File: config.mk
export PLATFORM = ihp-sg13g2
export DESIGN_NAME = wb_arbiter_flat
export DESIGN_NICKNAME = d
export VERILOG_FILES = /design/src/rtl/wb_pkg.sv /design/src/rtl/wb_arbiter_if.sv /design/src/rtl/rr_arbiter.sv /design/src/rtl/wb_arbiter.sv /design/src/flat_wrapper.sv
export SDC_FILE = /design/constraint.sdc
export NUM_CORES = 1
export LEC_CHECK = 0
export BUFFER_PORTS_ARGS = -buffer_cell sg13g2_buf_2
export CORE_ASPECT_RATIO = 2
export CORE_UTILIZATION = 50
export CTS_CLUSTER_SIZE = 8
export DETAILED_ROUTE_END_ITERATION = 12
export PLACE_DENSITY = 0.88
export RECOVER_POWER = 50
export SLEW_MARGIN = 30
export SYNTH_ARGS = -nofsm -noshare
export SYNTH_HDL_FRONTEND = slang
export SYNTH_HIERARCHICAL = 1
export SYNTH_SLANG_ARGS = --single-unit
File: constraint.sdc
create_clock -name clk -period 2.1 [get_ports clk]
set_input_delay 0.21 -clock clk [delete_from_list [all_inputs] [get_ports clk]]
set_output_delay 0.21 -clock clk [all_outputs]
set_load 0.03 [all_outputs]
File: src/rtl/wb_pkg.sv
// Shared constants, the writeback payload type and the round-robin pointer helper
// for the register-file writeback arbiter.
package wb_pkg;

  localparam int REG_IDX_W  = 5;
  localparam int WB_DATA_W  = 32;

  typedef struct packed {
    logic                  fmode;
    logic [REG_IDX_W-1:0]  regidx;
    logic [WB_DATA_W-1:0]  data;
  } wb_req_t;

  // Index of the requester that follows idx in round-robin order.
  function automatic int next_ptr(input int idx, input int nreq);
    return (idx + 1 >= nreq) ? 0 : idx + 1;
  endfunction

endpackage

File: src/rtl/wb_arbiter_if.sv
// Requester handshake plus register-file write port of the writeback arbiter.
// The arbiter takes the slave side; the execution units and register file the master side.
interface wb_arbiter_if #(
  parameter int NREQ   = 3,
  parameter int DATA_W = 32
);
  import wb_pkg::*;

  logic [NREQ-1:0]           req_valid;
  logic [NREQ-1:0]           req_ready;
  logic [NREQ-1:0]           req_fmode;
  logic [NREQ*REG_IDX_W-1:0] req_reg;
  logic [NREQ*DATA_W-1:0]    req_data;

  logic                      wenable;
  logic                      wfmode;
  logic [REG_IDX_W-1:0]      wreg;
  logic [DATA_W-1:0]         wdata;

  modport slave (
    input  req_valid, req_fmode, req_reg, req_data,
    output req_ready, wenable, wfmode, wreg, wdata
  );

  modport master (
    output req_valid, req_fmode, req_reg, req_data,
    input  req_ready, wenable, wfmode, wreg, wdata
  );
endinterface

File: src/rtl/rr_arbiter.sv
// Combinational round-robin picker: first set bit of req at or after ptr, wrapping.
module rr_arbiter #(
  parameter int NREQ  = 3,
  parameter int PTR_W = (NREQ > 1) ? $clog2(NREQ) : 1
) (
  input  logic [NREQ-1:0]  req,
  input  logic [PTR_W-1:0] ptr,
  output logic [NREQ-1:0]  grant,
  output logic [PTR_W-1:0] grant_idx,
  output logic             grant_any
);

  // NOTE: every output gets a default before the search loop so no latch is inferred.
  always_comb begin
    grant     = '0;
    grant_idx = '0;
    grant_any = 1'b0;
    for (int k = 0; k < NREQ; k++) begin
      if (!grant_any && req[(int'(ptr) + k) % NREQ]) begin
        grant_any                       = 1'b1;
        grant[(int'(ptr) + k) % NREQ]   = 1'b1;
        grant_idx                       = PTR_W'((int'(ptr) + k) % NREQ);
      end
    end
  end

endmodule

File: src/rtl/wb_arbiter.sv
// Round-robin arbiter sharing the register-file write port between NREQ writeback sources.
// Optional grant/conflict counters are built when WB_ARB_PERF_CNT_EN is defined.
module wb_arbiter
  import wb_pkg::*;
#(
  parameter int NREQ   = 3,
  parameter int DATA_W = 32
) (
  input  logic               clk,
  input  logic               rst,
  wb_arbiter_if.slave        bus
`ifdef WB_ARB_PERF_CNT_EN
  ,
  output logic [31:0]        grant_cnt,
  output logic [31:0]        conflict_cnt
`endif
);

  localparam int PTR_W = (NREQ > 1) ? $clog2(NREQ) : 1;

  logic [PTR_W-1:0] rr_ptr;
  logic [NREQ-1:0]  grant;
  logic [PTR_W-1:0] grant_idx;
  logic             grant_any;
  logic             accept;

  logic                 sel_fmode;
  logic [REG_IDX_W-1:0] sel_reg;
  logic [DATA_W-1:0]    sel_data;

  rr_arbiter #(.NREQ(NREQ), .PTR_W(PTR_W)) u_rr (
    .req       (bus.req_valid),
    .ptr       (rr_ptr),
    .grant     (grant),
    .grant_idx (grant_idx),
    .grant_any (grant_any)
  );

  // Ready depends only on valid and the pointer; reset blocks every acceptance.
  assign bus.req_ready = rst ? '0 : grant;
  assign accept        = grant_any && !rst;

  assign sel_fmode = bus.req_fmode[grant_idx];
  assign sel_reg   = bus.req_reg[int'(grant_idx)*REG_IDX_W +: REG_IDX_W];
  assign sel_data  = bus.req_data[int'(grant_idx)*DATA_W +: DATA_W];

  // NOTE: sequential state uses non-blocking assignments so all registers update together.
  always_ff @(posedge clk) begin
    if (rst) begin
      bus.wenable <= 1'b0;
      bus.wfmode  <= 1'b0;
      bus.wreg    <= '0;
      bus.wdata   <= '0;
      rr_ptr      <= '0;
    end else begin
      bus.wenable <= 1'b0;
      if (accept) begin
        bus.wfmode  <= sel_fmode;
        bus.wreg    <= sel_reg;
        bus.wdata   <= sel_data;
        // Integer r0 is hardwired zero: consume the write but never strobe it.
        bus.wenable <= sel_fmode || (sel_reg != '0);
        rr_ptr      <= PTR_W'(next_ptr(int'(grant_idx), NREQ));
      end
    end
  end

`ifdef WB_ARB_PERF_CNT_EN
  always_ff @(posedge clk) begin
    if (rst) begin
      grant_cnt    <= '0;
      conflict_cnt <= '0;
    end else begin
      if (accept)
        grant_cnt <= grant_cnt + 32'd1;
      if (|(bus.req_valid & ~grant))
        conflict_cnt <= conflict_cnt + 32'd1;
    end
  end
`endif

endmodule

File: src/flat_wrapper.sv
// flat-port wrapper written by rule: the top's interface ports become plain ports
module wb_arbiter_flat import wb_pkg::*;
#(
  parameter int NREQ   = 3,
  parameter int DATA_W = 32
)
  (clk, rst, bus_req_valid, bus_req_fmode, bus_req_reg, bus_req_data, bus_req_ready, bus_wenable, bus_wfmode, bus_wreg, bus_wdata);
  wb_arbiter_if #(.NREQ(NREQ), .DATA_W(DATA_W)) bus_i ();
  input  logic clk;
  input  logic rst;
  input wire logic [$bits(bus_i.req_valid)-1:0] bus_req_valid;
  input wire logic [$bits(bus_i.req_fmode)-1:0] bus_req_fmode;
  input wire logic [$bits(bus_i.req_reg)-1:0] bus_req_reg;
  input wire logic [$bits(bus_i.req_data)-1:0] bus_req_data;
  output wire logic [$bits(bus_i.req_ready)-1:0] bus_req_ready;
  output wire logic [$bits(bus_i.wenable)-1:0] bus_wenable;
  output wire logic [$bits(bus_i.wfmode)-1:0] bus_wfmode;
  output wire logic [$bits(bus_i.wreg)-1:0] bus_wreg;
  output wire logic [$bits(bus_i.wdata)-1:0] bus_wdata;
  assign bus_i.req_valid = bus_req_valid;
  assign bus_i.req_fmode = bus_req_fmode;
  assign bus_i.req_reg = bus_req_reg;
  assign bus_i.req_data = bus_req_data;
  assign bus_req_ready = bus_i.req_ready;
  assign bus_wenable = bus_i.wenable;
  assign bus_wfmode = bus_i.wfmode;
  assign bus_wreg = bus_i.wreg;
  assign bus_wdata = bus_i.wdata;
  wb_arbiter #(.NREQ(NREQ), .DATA_W(DATA_W)) u_core (.clk(clk), .rst(rst), .bus(bus_i));
endmodule
; ---- Word level (Yosys, flattened, before mapping)
; Index checks and enable logic that the tools add are counted.
[classes]
order_cmp = 8
n_bitwise = 3
div = 3
n_shift = 2
n_reduce_logical = 12
n_mul = 1
muxes = 28
n_addsub = 3
[ops]
columns = cell, n
row1 = >= comparator 32 x 1 -> 1 bit (second input constant), 3
row2 = < comparator 32 x 4 -> 1 bit (second input constant), 3
row3 = variable part select 96 x 8 -> 32 bit, 1
row4 = remainder unit 32 x 3 -> 32 bit (second input constant), 2
row5 = remainder unit 3 x 3 -> 32 bit (second input constant), 1
row6 = variable part select 15 x 32 -> 5 bit, 1
row7 = two-way mux 1 bit, 13
row8 = two-way mux 3 bit, 4
row9 = binary-select mux 1 bit (select 2 bit), 4
row10 = two-way mux 2 bit, 4
row11 = adder 2 x 1 -> 3 bit (second input constant), 2
row12 = demux 1 bit (select 2 bit), 3
row13 = logical AND 1 bit, 6
row14 = bitwise OR 3 bit, 2
row15 = multiplier 2 x 3 -> 5 bit (second input constant), 1
row16 = nonzero test 5 bit, 1
row17 = adder 2 x 2 -> 3 bit (second input constant), 1
row18 = >= comparator 3 x 2 -> 1 bit (second input constant), 1
row19 = logical NOT 1 bit, 3
row20 = < comparator 2 x 3 -> 1 bit (second input constant), 1
row21 = OR reduction 2 bit, 1
row22 = logical OR 1 bit, 1
row23 = inverter 1 bit, 1
[word_totals]
regBits = 41

; ---- Longest topological paths before layout
; Gate-level depths: netlist of the first run.
[depth]
word_depth = 15
mapped_depth = 8
depth_no_buf = 6

; ---- Hierarchy
; Netlist of the first run, hierarchy kept.
[modules_own_cells]
columns = module, seq_area_each_um2, area_each_um2, n_inst, cells_per_inst
row1 = wb_arbiter, 2008.5, 4381.5, 1, 241
row2 = rr_arbiter, 0.0, 148.8, 1, 15

; ---- Worst setup path after synthesis of the first run
; OpenSTA, ideal clock, no wires.
[synth_path]
kind = register -> register
from = reg u_core.rr_ptr[1]
to = reg, netlist name u_core/bus.wenable
arrival_ns = 1.251
period_less_slack_ns = 1.373
required_time_ns = 1.978
path_slack_ns = 0.727
path_stages_with_launch = 9
path_cell_list = dfrbpq_1 -> a21o_1 -> a221oi_1 -> buf_1 -> buf_16 -> mux2_1 -> a22oi_1 -> and4_1 -> a21oi_1
[synth_between]
elab_chain_len = 15
elab_cells_between_ends = 33
cone_classes = add/sub (2) / mul (1) / div (3) / shift (1) / mux (17) / bitwise (1) / reduce/logical (8)
[synth_rtl]
columns = element, line_no
row1 = "start, declared", wb_arbiter.sv:21  ; logic [PTR_W-1:0] rr_ptr;
row2 = "start signal, assigned", wb_arbiter.sv:63  ; rr_ptr <= PTR_W'(next_ptr(int'(grant_idx), NREQ));
row3 = branches (longest 10 deep; another with remainder unit 32 x 3 -> 32 bit), --
row4 = two-way mux 2 bit *, rr_arbiter.sv:19  ; if (!grant_any && req[(int'(ptr) + k) % NREQ]) begin
row5 = named net u_core.grant_idx[0], wb_arbiter.sv:23  ; logic [PTR_W-1:0] grant_idx;
row6 = multiplier 2 x 3 -> 5 bit, wb_arbiter.sv:44  ; assign sel_reg = bus.req_reg[int'(grant_idx)*REG_IDX_W +: REG_IDX_W];
row7 = variable part select 15 x 32 -> 5 bit, wb_arbiter.sv:44
row8 = nonzero test 5 bit, wb_arbiter.sv:62  ; bus.wenable <= sel_fmode || (sel_reg != '0);
row9 = logical OR 1 bit *, wb_arbiter.sv:62
; Mark *: on every way through the listed nets, which the timed path passes. The select of a mux whose other input is x is not followed.
; A chain may end at the register's enable or synchronous reset.

; ---- Final worst setup path of the first run
[layout_path]
from = reg u_core.rr_ptr[1]
to = reg, netlist name u_core/bus.wdata[13]
[layout_between]
elab_chain_len = 12
elab_cells_between_ends = 26
cone_classes = add/sub (2) / div (3) / shift (1) / mux (15) / reduce/logical (5)
[layout_rtl]
columns = element
row1 = branches (longest 12 deep; another with remainder unit 32 x 3 -> 32 bit)
; Several ways; the timed one is not identified. The select of a mux whose other input is x is not followed.

==> summary.txt, run 1 <==
Global routing
  • First-pass GRT wire length: around 19000 um
  • Gr usage total: 0.101
  • Antenna violations before repair: 0
  • Vias in the first global route: ~2700
  • Overflow after GRT: 0
  • Largest net degree at the start of global routing: 9

Clock network
  • Setup bufs post-CTS: 0
  • H-tree levels: 3
  • CTS tree: done
  • Clock root cell: buf_4
  • Num CTS Buffers: 9
  • Clock Latency Late Sink: about 230 ps
  • Deepest clock path buffer count: 2
  • Clock Pin Slew Worst Setup and Hold Paths: ~40 ps
  • TritonCTS Sinks: 41
  • # hold bufs at CTS: 0
  • Post-cts sizing count: 0

Timing
  • Final Hold Fails: 0
  • Slew at the pin with the worst max-slew slack: roughly 260 ps
  • Period utilization: 0.842
  • Skew final: between 5 and 6 ps
  • WHS: 148 ps
  • Max Fclk: around 570 MHz
  • Unrepaired setup endpoints after global routing: false
  • Slew margin rel.: 0.896
  • Final setup viols: 0
  • Max Slew Vio Count: 0
  • Fin crit period: approximately 1800 ps
  • Max-fanout violation count: 0
  • Setup TNS: 0 ps

Final layout
  • Number of filler cells placed in the layout: around 450
  • Antenna diode count: 0
  • Most frequent cells in the layout: buf_2, buf_1, dfrbpq_1, tiehi, nor2_1
  • Final net count: about 600
  • Share of layout cells above drive strength 1: 0.275
  • Most common cell after layout, fill and taps aside: buf_2
  • Synth-to-Final Area Change: 39.8%

Flow run
  • Max Cap Viol: 0

Setup path
  • Worst reg2reg path startpoint: u_core/rr_ptr[1]
  • Setup CP Type: flip-flop to flip-flop
  • Critical path peak fanout: 8
  • Crit. End Element: flip-flop
  • CP startpoint: u_core/rr_ptr[1]
  • Startpoint Class: flip-flop
  • Worst Path Required: roughly 2200 ps
  • Reg2reg path depth: 8
  • CP arrival: roughly 1900 ps

Drt
  • DR vias/cell: 5.66
  • Post-DRT Antenna Nets: 0
  • Routed wire per std cell: between 20 and 30 um
  • Drt total wl: 12400 um
  • Vias: ~2700
  • Drt first-iter violations: roughly 190
  • Drt pass-1 iters: 4
  • Remaining routing DRC violations: 0

Outcome
  • Status: finished, final reports clean

Yosys
  • Average cell area after synthesis: between 15 and 20 um2
  • Yosys cell types: 27
  • Syn. warnings: 5
  • Syn Inst Count: around 260
  • Post-Syn Area: approximately 4500 um2
  • Seq/Total Area, Yosys: 0.443
  • Synthesized flop and latch total: roughly 40

Place
  • I/O Buffers: 160
  • GPL Wtd Cong: about 0.57
  • Post-DP HPWL: around 11000 um

Hold path
  • Min-delay src: rst
  • Min-delay worst type: input port to flip-flop
  • Hold Path Cell Cnt: 2

Power and ir drop
  • Cell area power density: about 300 nW/um2
  • Worst vdd rail ir drop: 1.69 mV
  • P_leak: between 0.15 and 0.2 uW

Floorplanning
  • IO Count: between 150 and 200
  • Row count: 35
  • Die Y: ~170 um
  • DIE AREA: 17400 um2
  • Die Width: 102 um
  • Initial core utilization: 0.513
  • CORE AREA: 8830 um2
  • TAP cells: 0
==> where the power goes <==
part           switching (uW)  internal [uW]
Sequential               23.6           1140
Clock                     179            167
Combinational             223            194
Total                     425           1500
==> synthesized netlist by cell type, drive strengths merged <==
cell type  count  area, um2
nand2          2       14.5
a22oi          6       65.1
and3           3       38.1
nor3          29        263
inv            6       34.5
xnor2          1       14.5
nand3          2       18.1
nand2b         2       18.1
and4           1       14.5
nor2b         11        103
nor2          39        283
tiehi          1       7.26
a221oi        35        508
dfrbpq        41       2010
a21o           1       12.7
and2           1       9.07
mux2          38        689
buf           26        319
xor2           1       14.5
a21oi          9       81.6
or3            1       12.7
==> final timing paths <==
| path | slack, ps | to |
|---|---|---|
| worst max-delay path | 330 | u_core/bus.wdata[13] |
| worst min-delay path | 150 | u_core/bus.wdata[3] |
| worst max register to register | 330 | u_core/bus.wdata[13] |
| worst min register to register | 320 | u_core/bus.wdata[22] |
==> critical path, cell delays in order (launching register included) <==
cell and delay [ps]:
dfrbpq_1 250, a21o_1 150, a221oi_1 160, buf_1 220, buf_1 200, buf_1 250, mux2_1 220, a221oi_1 150
nor3_1 60
==> cell families (layout without fill, tap and decap cells) <==
kind of cell,count (synthesis),in the layout,share of synthesized area
xor+xnor,2,2,0.00641
flops,41,41,0.443
mux,38,38,0.152
buf+inv,32,220,0.0781
other cells,1,41,0.00160
compound gates,51,51,0.147
simple gates,91,91,0.171
==> flip-flops by register name, indices dropped and copies added, names as in the netlist <==
signal / cells
u_core/bus.wdata: 32
u_core/bus.wenable: 1
u_core/bus.wfmode: 1
u_core/bus.wreg: 5
u_core/rr_ptr: 2
==> cell type report <==
class	instances	area, um2	share of cell area
clock buffer	9	131	0.0206
clock inverter	7	38.1	0.00602
inverter	6	34.5	0.00544
multi-input combinational	182	2160	0.341
sequential	41	2010	0.317
tie	41	298	0.0470
timing repair buffer	198	1660	0.263
==> layer usage <==
layer / track usage / routed length [um] / up-vias
Metal1: - / - / 1391
Metal3: 0.123 / 4480 / 123
Metal2: 0.303 / 7090 / 1224
Metal4: 0.00432 / 845 / 0
Metal5: 0 / 0 / -
==> per-stage QoR <==
step / area, um2 / std cells / worst slack, ps / total power (uW) / utilization
floorplan: 4820 / 296 / 727 / 1450 / -
finish: 6330 / 484 / 331 / 1930 / 0.718
detailed placement: 6240 / 468 / 366 / 1610 / 0.707
global placement: 6240 / 468 / 426 / 1590 / 0.707
global route: 6330 / 484 / 204 / 2000 / 0.718
CTS: 6410 / 484 / 380 / 1950 / 0.726
Note: power is estimated with default switching activity, not from simulation.
==> run 2, diff against run 1 <==
- ABC_AREA: unset -> 1
- CORE_UTILIZATION: 50 -> 46
- PLACE_DENSITY: 0.88 -> 0.82
- clock period: 2.1 -> 1.7 ns (I/O delays scaled with it)
==> run 2 against run 1 <==
- via count is 5.1% higher
- critical path type unchanged
- highest routed layer unchanged
- maximum frequency up 11%
- clock power is 26% higher
==> summary.txt, run 2 <==
Drt
  • Drt total wl: 13300 um (+7.5%)
  • Routed wire per std cell: 24.7 um (-3.8%)
  • Drt first-iter violations: 165 (-11%)
  • DR vias/cell: 5.32 (-6.0%)
  • WL Metal4: 741 um (-12%)
  • Remaining routing DRC violations: 0 (unchanged)
  • Vias: 2877 (+5.1%)
  • Wl on Metal2: 7880 um (+11%)
  • Metal3 wire length: 4730 um (+5.7%)
  • Drt pass-1 iters: 4 (unchanged)
  • Post-DRT Antenna Nets: 0 (unchanged)

Floorplanning
  • Row count: 36 (+2.9%)
  • TAP cells: 0 (unchanged)
  • IO Count: 161 (unchanged)
  • DIE AREA: 18500 um2 (+6.4%)
  • Initial core utilization: 0.479 (-0.0341)
  • Die Y: 175 um (+3.4%)
  • Die Width: 105 um (+2.9%)
  • CORE AREA: 9470 um2 (+7.3%)

Clock network
  • Clock Latency Late Sink: 230 ps (about the same)
  • Clock Pin Slew Worst Setup and Hold Paths: 50 ps (about the same)
  • H-tree levels: 3 (unchanged)
  • CTS tree: done
  • Deepest clock path buffer count: 2 (unchanged)
  • Clock root cell: buf_4
  • TritonCTS Sinks: 41 (unchanged)
  • Num CTS Buffers: 9 (unchanged)

Global routing
  • Overflow after GRT: 0 (unchanged)
  • Antenna violations before repair: 0 (unchanged)
  • First-pass GRT wire length: 19200 um (+3.0%)
  • Largest net degree at the start of global routing: 9 (unchanged)
  • Vias in the first global route: 2689 (-1.5%)
  • Gr usage total: 0.0972 (-0.00351)

Yosys
  • XOR/XNOR Fraction of Synth Area: 0.00640 (-0.00000982)
  • Syn Inst Count: 300 (+17%)
  • Post-Syn Area: 4540 um2 (+0.16%)
  • Synthesized flop and latch total: 41 (unchanged)
  • Seq/Total Area, Yosys: 0.443 (-0.000680)
  • Most frequent cell after synthesis: nand2_1
  • Dominant synthesized flop cell: dfrbpq_1
  • Simple-gate share of the synthesized area: 0.262 (+0.0905)
  • Post-synth top area cell: dfrbpq_1
  • Post-synthesis mux area share: 0 (-0.152)
  • Synth top area share: 0.443 (-0.000680)
  • Main combinational cell family by area after synthesis: simple AND/OR/NAND/NOR gates
  • Synth top cells by count: nand2_1, dfrbpq_1, o21ai_1, a221oi_1, nor2b_2
  • Yosys cell types: 25 (-7.4%)
  • Most area-consuming cells after synthesis: dfrbpq_1, nand2_1, a221oi_1
  • Average cell area after synthesis: 15.1 um2 (-15%)
  • Syn. warnings: 5 (unchanged)
  • Complex-gate fraction of the synthesized area: 0.199 (+0.0521)

Setup path
  • Crit. End Element: flip-flop
  • Worst Path Required: 1800 ps (-410 ps)
  • Startpoint Class: flip-flop
  • Crit path max-delay cell type: dfrbpq_2
  • Critical path peak fanout: 8 (unchanged)
  • Max incr delay on CP: 210 ps (-40 ps)
  • CP startpoint: u_core/rr_ptr[1]
  • CP arrival: 1700 ps (-180 ps)
  • Most frequent CP cell: buf_1
  • Setup CP Type: flip-flop to flip-flop
  • Worst path bufs/invs: 6 (+3)
  • Cell Chain, Critical Path: xnor2_1 -> buf_1 -> buf_1 -> buf_1 -> nor2b_1 -> nor2b_1 -> nand2_2 -> nor2_2 -> buf_8 -> buf_4 -> buf_2 -> a221oi_1 -> o21ai_1
  • Worst reg2reg path startpoint: u_core/rr_ptr[1]
  • CP top delay family: buffers and inverters

Place
  • I/O Buffers: 160 (unchanged)
  • Placed insts: 509 (+8.8%)
  • GPL Wtd Cong: 0.604 (+6.4%)
  • Post-DP HPWL: 11200 um (+4.4%)

Final layout
  • Share of layout cells above drive strength 1: 0.346 (+0.0709)
  • Top reg by flops: u_core/bus.wdata
  • Largest register FFs: 32 (unchanged)
  • Most common cell after layout, fill and taps aside: buf_2
  • Most frequent cells in the layout: buf_2, buf_1, nand2_1
  • Top Registers: u_core/bus.wdata x32, u_core/bus.wreg x5, u_core/rr_ptr x2
  • Number of filler cells placed in the layout: 535 (+19%)
  • Fin util: 0.697 (-0.0208)
  • Final net count: 655 (+9.5%)
  • Antenna diode count: 0 (unchanged)
  • Post-route insts no fill: 541 (+12%)
  • Synth-to-Final Area Change: 45.4%
  • FF+latch area: 2010 um2 (+0.18%)
  • Area of the multi-input gates: 2140 um2 (-1.0%)

Flow run
  • Max Cap Viol: 0 (unchanged)

Timing
  • Max Fclk: 627 MHz (+11%)
  • Final setup viols: 0 (unchanged)
  • Slew margin rel.: 0.865 (-0.0315)
  • Fin crit period: 1590 ps (-175 ps)
  • Max-fanout violation count: 0 (unchanged)
  • Max Slew Vio Count: 0 (unchanged)
  • Period utilization: 0.938 (+0.0952)
  • Skew final: 4.14 ps (-0.915 ps)
  • Slew at the pin with the worst max-slew slack: 340 ps (+78.9 ps)
  • Final Hold Fails: 0 (unchanged)

Power and ir drop
  • Register share of total power: 0.359 (-0.245)
  • Internal power: 3240 uW (+120%)
  • Cell area power density: 793 nW/um2 (+160%)
  • Worst vdd rail ir drop: 17.8 mV (+960%)
  • P_leak: 0.210 uW (+9.8%)
  • Logic pwr share: 0.558 (+0.342)
  • Switch Pwr: 2000 uW (+370%)
  • Switching share of power: 0.382 (+0.161)
  • Power share of the clock group: 0.083 (-0.097)

Hold path
  • Min-delay worst type: input port to flip-flop
  • Min-delay src: bus_req_data[17]

Outcome
  • Status: finished, final reports clean
==> run 2: cell types whose count changed after synthesis, moves of 15 or more <==
cell / change
nand2_1: +58
nor2_1: -29
o21ai_1: +33
nor2b_2: +19
mux2_1: -38
nand3_1: +15
nor3_1: -29
==> run 2: power by group through the flow <==
stage | clock [uW] | sequential (uW) | combinational, uW
after floorplan | 0 | 2160 | 1640
after detailed placement | 0 | 1900 | 2650
after global routing | 487 | 1900 | 3190
after CTS | 448 | 1890 | 2690
after global placement | 0 | 1890 | 2590
final | 435 | 1880 | 2920
==> run 2: worst min-delay path: stages <==
cell and delay, ps:
buf_2 50, a22oi_1 60, o21ai_1 40
==> run 2: path summary, 6_finish.rpt <==
path	slack [ps]	to	cells after the start
setup / recovery	110	u_core/bus.wdata[3]	13
hold / removal	150	u_core/bus.wdata[17]	3
setup reg to reg	110	u_core/bus.wdata[3]	13
hold reg to reg	290	u_core/bus.wdata[29]	2
==> run 2: per-stage QoR <==
stage	setup WS, ps	setup TNS, ps	total power [uW]	instance area [um2]	hold WS (ps)
global placement	68.3	0	4480	6280	276
finish	106	0	5230	6600	151
floorplan	187	0	3790	4830	292
global route	-58.2	-540	5570	6600	142
detailed placement	-96.1	-754	4550	6280	280
CTS	8.33	0	5020	6480	143
==> run 2: cell families after synthesis <==
group / Yosys count
compound gates: 82
xor+xnor: 2
buf+inv: 39
flops: 41
other cells: 1
simple gates: 135
==> run 2: per-layer routing <==
metal   global-route usage  vias up  part of all wire
Metal5                   0        -                 0
Metal4            0.000511        0             0.056
Metal3               0.120      122              0.35
Metal2               0.287     1254              0.59
Metal1                   -     1501                 -
==> run 2: cell type report <==
cell class	instances	share of cell area
Multi-Input combinational cell	219	0.324
Tie cell	41	0.0451
Inverter	22	0.0217
Clock buffer	9	0.0198
Clock inverter	7	0.00577
Timing Repair Buffer	202	0.279
Sequential cell	41	0.305
==> run 2: repair_timing <==
item,CTS,global route
setup buffers,3,13
gates resized for setup,4,19
setup endpoints to repair,30,41
hold buffers,0,0
pin swaps,1,10
==> run 3, diff against run 2 <==
- CORE_UTILIZATION: 46 -> 47
- CTS_BUF_LIST: unset -> sg13g2_buf_8
- PLACE_DENSITY: 0.82 -> 0.83
==> run 3 against run 2 <==
- die area is 1.6% lower
- critical path type unchanged
- critical path depth is 2 higher
- utilization is 1.0 points higher
- non-clock buffer count is 2 lower
- first-iteration DRC count is 28% higher
- critical endpoint is now u_core/bus.wenable
- flip-flop and latch count stayed put
- global-route usage is 0.63 points higher
- routed wire length is 2.9% higher
- clock skew is 0.65 ps lower
- count of clock-buffer cells in the layout stayed put
- worst setup slack worse by 96 ps
- hold slack better by 53 ps
- largest power group unchanged
==> summary.txt, run 3 (same netlist as run 2, synthesis figures left out) <==
Power and ir drop
  • Overall power: 5390 uW (+3.1%)
  • Worst vdd rail ir drop: 10.1 mV (-43%)
  • P_leak: 0.206 uW (-1.8%)
  • Cell area power density: 811 nW/um2 (+2.3%)

Setup path
  • CP Depth: 15 (+2)
  • Max incr delay on CP: 210 ps (about the same)
  • Worst reg2reg path startpoint: u_core/rr_ptr[0]
  • Worst path bufs/invs: 3 (-3)
  • Most frequent CP cell: nand2_2
  • CP startpoint: u_core/rr_ptr[0]
  • Crit path max-delay cell type: dfrbpq_2
  • CP arrival: 1740 ps (+40 ps)
  • Reg-to-reg slack, setup: 10 ps (-100 ps)
  • Startpoint Class: flip-flop
  • CP top delay family: simple AND/OR/NAND/NOR gates
  • Worst setup endpoint: u_core/bus.wenable
  • Critical path peak fanout: 7 (-1)
  • R2r endpoint: u_core/bus.wenable
  • Worst Path Required: 1750 ps (-50 ps)
  • Setup CP Type: flip-flop to flip-flop
  • Reg2reg path depth: 15 (+2)
  • Crit. End Element: flip-flop
  • Cell Chain, Critical Path: xnor2_1 -> nand2_1 -> nand2_2 -> nor2_2 -> nand3_1 -> nand2_2 -> inv_2 -> nor2_2 -> buf_8 -> buf_8 -> nand2_2 -> nand3_1 -> nor2_1 -> nor2b_1 -> nor2b_1

Global routing
  • First-pass GRT wire length: 19900 um (+3.8%)
  • Gr usage total: 0.103 (+0.00627)
  • Overflow after GRT: 0 (unchanged)
  • Largest net degree at the start of global routing: 9 (unchanged)
  • Vias in the first global route: 2813 (+4.6%)
  • Antenna violations before repair: 0 (unchanged)

Floorplanning
  • CORE AREA: 9410 um2 (-0.69%)
  • Row count: 36 (unchanged)
  • Die Y: 174 um (-0.85%)
  • DIE AREA: 18200 um2 (-1.6%)
  • IO Count: 161 (unchanged)
  • Die Width: 104 um (-0.71%)
  • Initial core utilization: 0.482 (+0.00333)
  • TAP cells: 0 (unchanged)

Hold path
  • Min-delay worst type: input port to flip-flop

Clock network
  • # hold bufs at CTS: 0 (unchanged)
  • TritonCTS Sinks: 41 (unchanged)
  • Num CTS Buffers: 9 (unchanged)
  • H-tree levels: 3 (unchanged)
  • Clock Pin Slew Worst Setup and Hold Paths: 30 ps (-20 ps)
  • Clock Latency Late Sink: 170 ps (-60 ps)
  • CTS tree: done
  • Clock root cell: buf_8
  • Deepest clock path buffer count: 2 (unchanged)

Timing
  • Final setup viols: 0 (unchanged)
  • Period utilization: 0.994 (+0.0562)
  • Final Hold Fails: 0 (unchanged)
  • Unrepaired setup endpoints after global routing: true
  • Max-fanout violation count: 0 (unchanged)
  • Setup TNS: 0 ps (unchanged)
  • Slew margin rel.: 0.915 (+0.0506)
  • Slew at the pin with the worst max-slew slack: 213 ps (-127 ps)
  • WHS: 204 ps (+52.6 ps)
  • Max Fclk: 592 MHz (-5.7%)
  • Max Slew Vio Count: 0 (unchanged)
  • Fin crit period: 1690 ps (+95.6 ps)
  • Skew final: 3.49 ps (-0.651 ps)

Place
  • GPL Wtd Cong: 0.585 (-3.1%)
  • Instance area at placement: 6280 um2 (about the same)
  • I/O Buffers: 160 (unchanged)
  • Post-DP HPWL: 11400 um (+1.4%)

Drt
  • Vias: 2993 (+4.0%)
  • Routed wire per std cell: 25.5 um (+3.3%)
  • Remaining routing DRC violations: 0 (unchanged)
  • Wl on Metal2: 7840 um (-0.53%)
  • Post-DRT Antenna Nets: 0 (unchanged)
  • Metal3 wire length: 4750 um (+0.38%)
  • DR vias/cell: 5.55 (+4.4%)
  • WL Metal4: 1120 um (+51%)
  • Drt total wl: 13700 um (+2.9%)
  • Drt first-iter violations: 212 (+28%)
  • Drt pass-1 iters: 5 (+1)

Final layout
  • Largest register FFs: 32 (unchanged)
  • Final net count: 653 (-0.31%)
  • Number of filler cells placed in the layout: 520 (-2.8%)
  • Top reg by flops: u_core/bus.wdata
  • Top Registers: u_core/bus.wdata x32, u_core/bus.wreg x5, u_core/rr_ptr x2
  • Share of layout cells above drive strength 1: 0.347 (+0.00128)
  • Synth-to-Final Area Change: 46.5%
  • Most common cell after layout, fill and taps aside: buf_2
  • Design area: 6650 um2 (+0.77%)
  • Antenna diode count: 0 (unchanged)
  • Most frequent cells in the layout: buf_2, buf_1, nand2_1

Flow run
  • Max Cap Viol: 0 (unchanged)

Outcome
  • Status: finished, final reports clean
-- run 3: cell count changes in the layout (fill, tap and decap cells not counted), sizes merged --
cell,before,now
buf,211,209
-- run 3: report_power, final --
group | total (uW) | internal (uW) | switching, uW
Combinational | 2840 | 1150 | 1690
Sequential | 1890 | 1780 | 113
Clock | 662 | 401 | 261
Total | 5390 | 3330 | 2070
-- run 3: metal layers --
layer   vias to the layer above  part of all wire  track usage
Metal1                     1495                 -            -
Metal2                     1317              0.57        0.305
Metal3                      177              0.35        0.125
Metal4                        4             0.081      0.00468
Metal5                        -            0.0029            0
-- run 3: worst min-delay path by stage --
stage / start / to / cells after the start
global placement: u_core/bus.wdata[29] / u_core/bus.wdata[29] / 2
global route: bus_req_data[17] / u_core/bus.wdata[17] / 3
detailed placement: u_core/bus.wdata[1] / u_core/bus.wdata[1] / 2
CTS: bus_req_data[17] / u_core/bus.wdata[17] / 3
floorplan: rst / u_core/bus.wdata[12] / 2
finish: bus_req_data[17] / u_core/bus.wdata[17] / 3
-- run 3: timing repair --
item                                   CTS  global route
endpoints found under the hold margin    0             0
resized for setup                        4            16
pin swaps                                1            12
gates cloned                             0             0
setup buffers                            2             9
setup endpoints to repair               26            37
-- run 3: worst min-delay path: cells and delay by family --
family                 cells  cell delay (ps)
AOI/OAI and AO/OA          2               90
buffers and inverters      1               50
-- run 3: stage by stage --
step	utilization	worst slack, ps	std cells
after detailed placement	0.668	-50.6	512
after CTS	0.699	10.3	530
after floorplan	-	187	340
final	0.707	10.7	539
after global routing	0.707	-93.5	539
after global placement	0.668	60.4	512
-- run 3: final cells by class --
type | count | area (um2) | share of cell area
multi-input combinational | 219 | 2140 | 0.322
sequential | 41 | 2010 | 0.303
timing repair buffer | 200 | 1800 | 0.271
tie | 41 | 298 | 0.0447
clock buffer | 9 | 212 | 0.0319
inverter | 22 | 149 | 0.0224
clock inverter | 7 | 38.1 | 0.00573
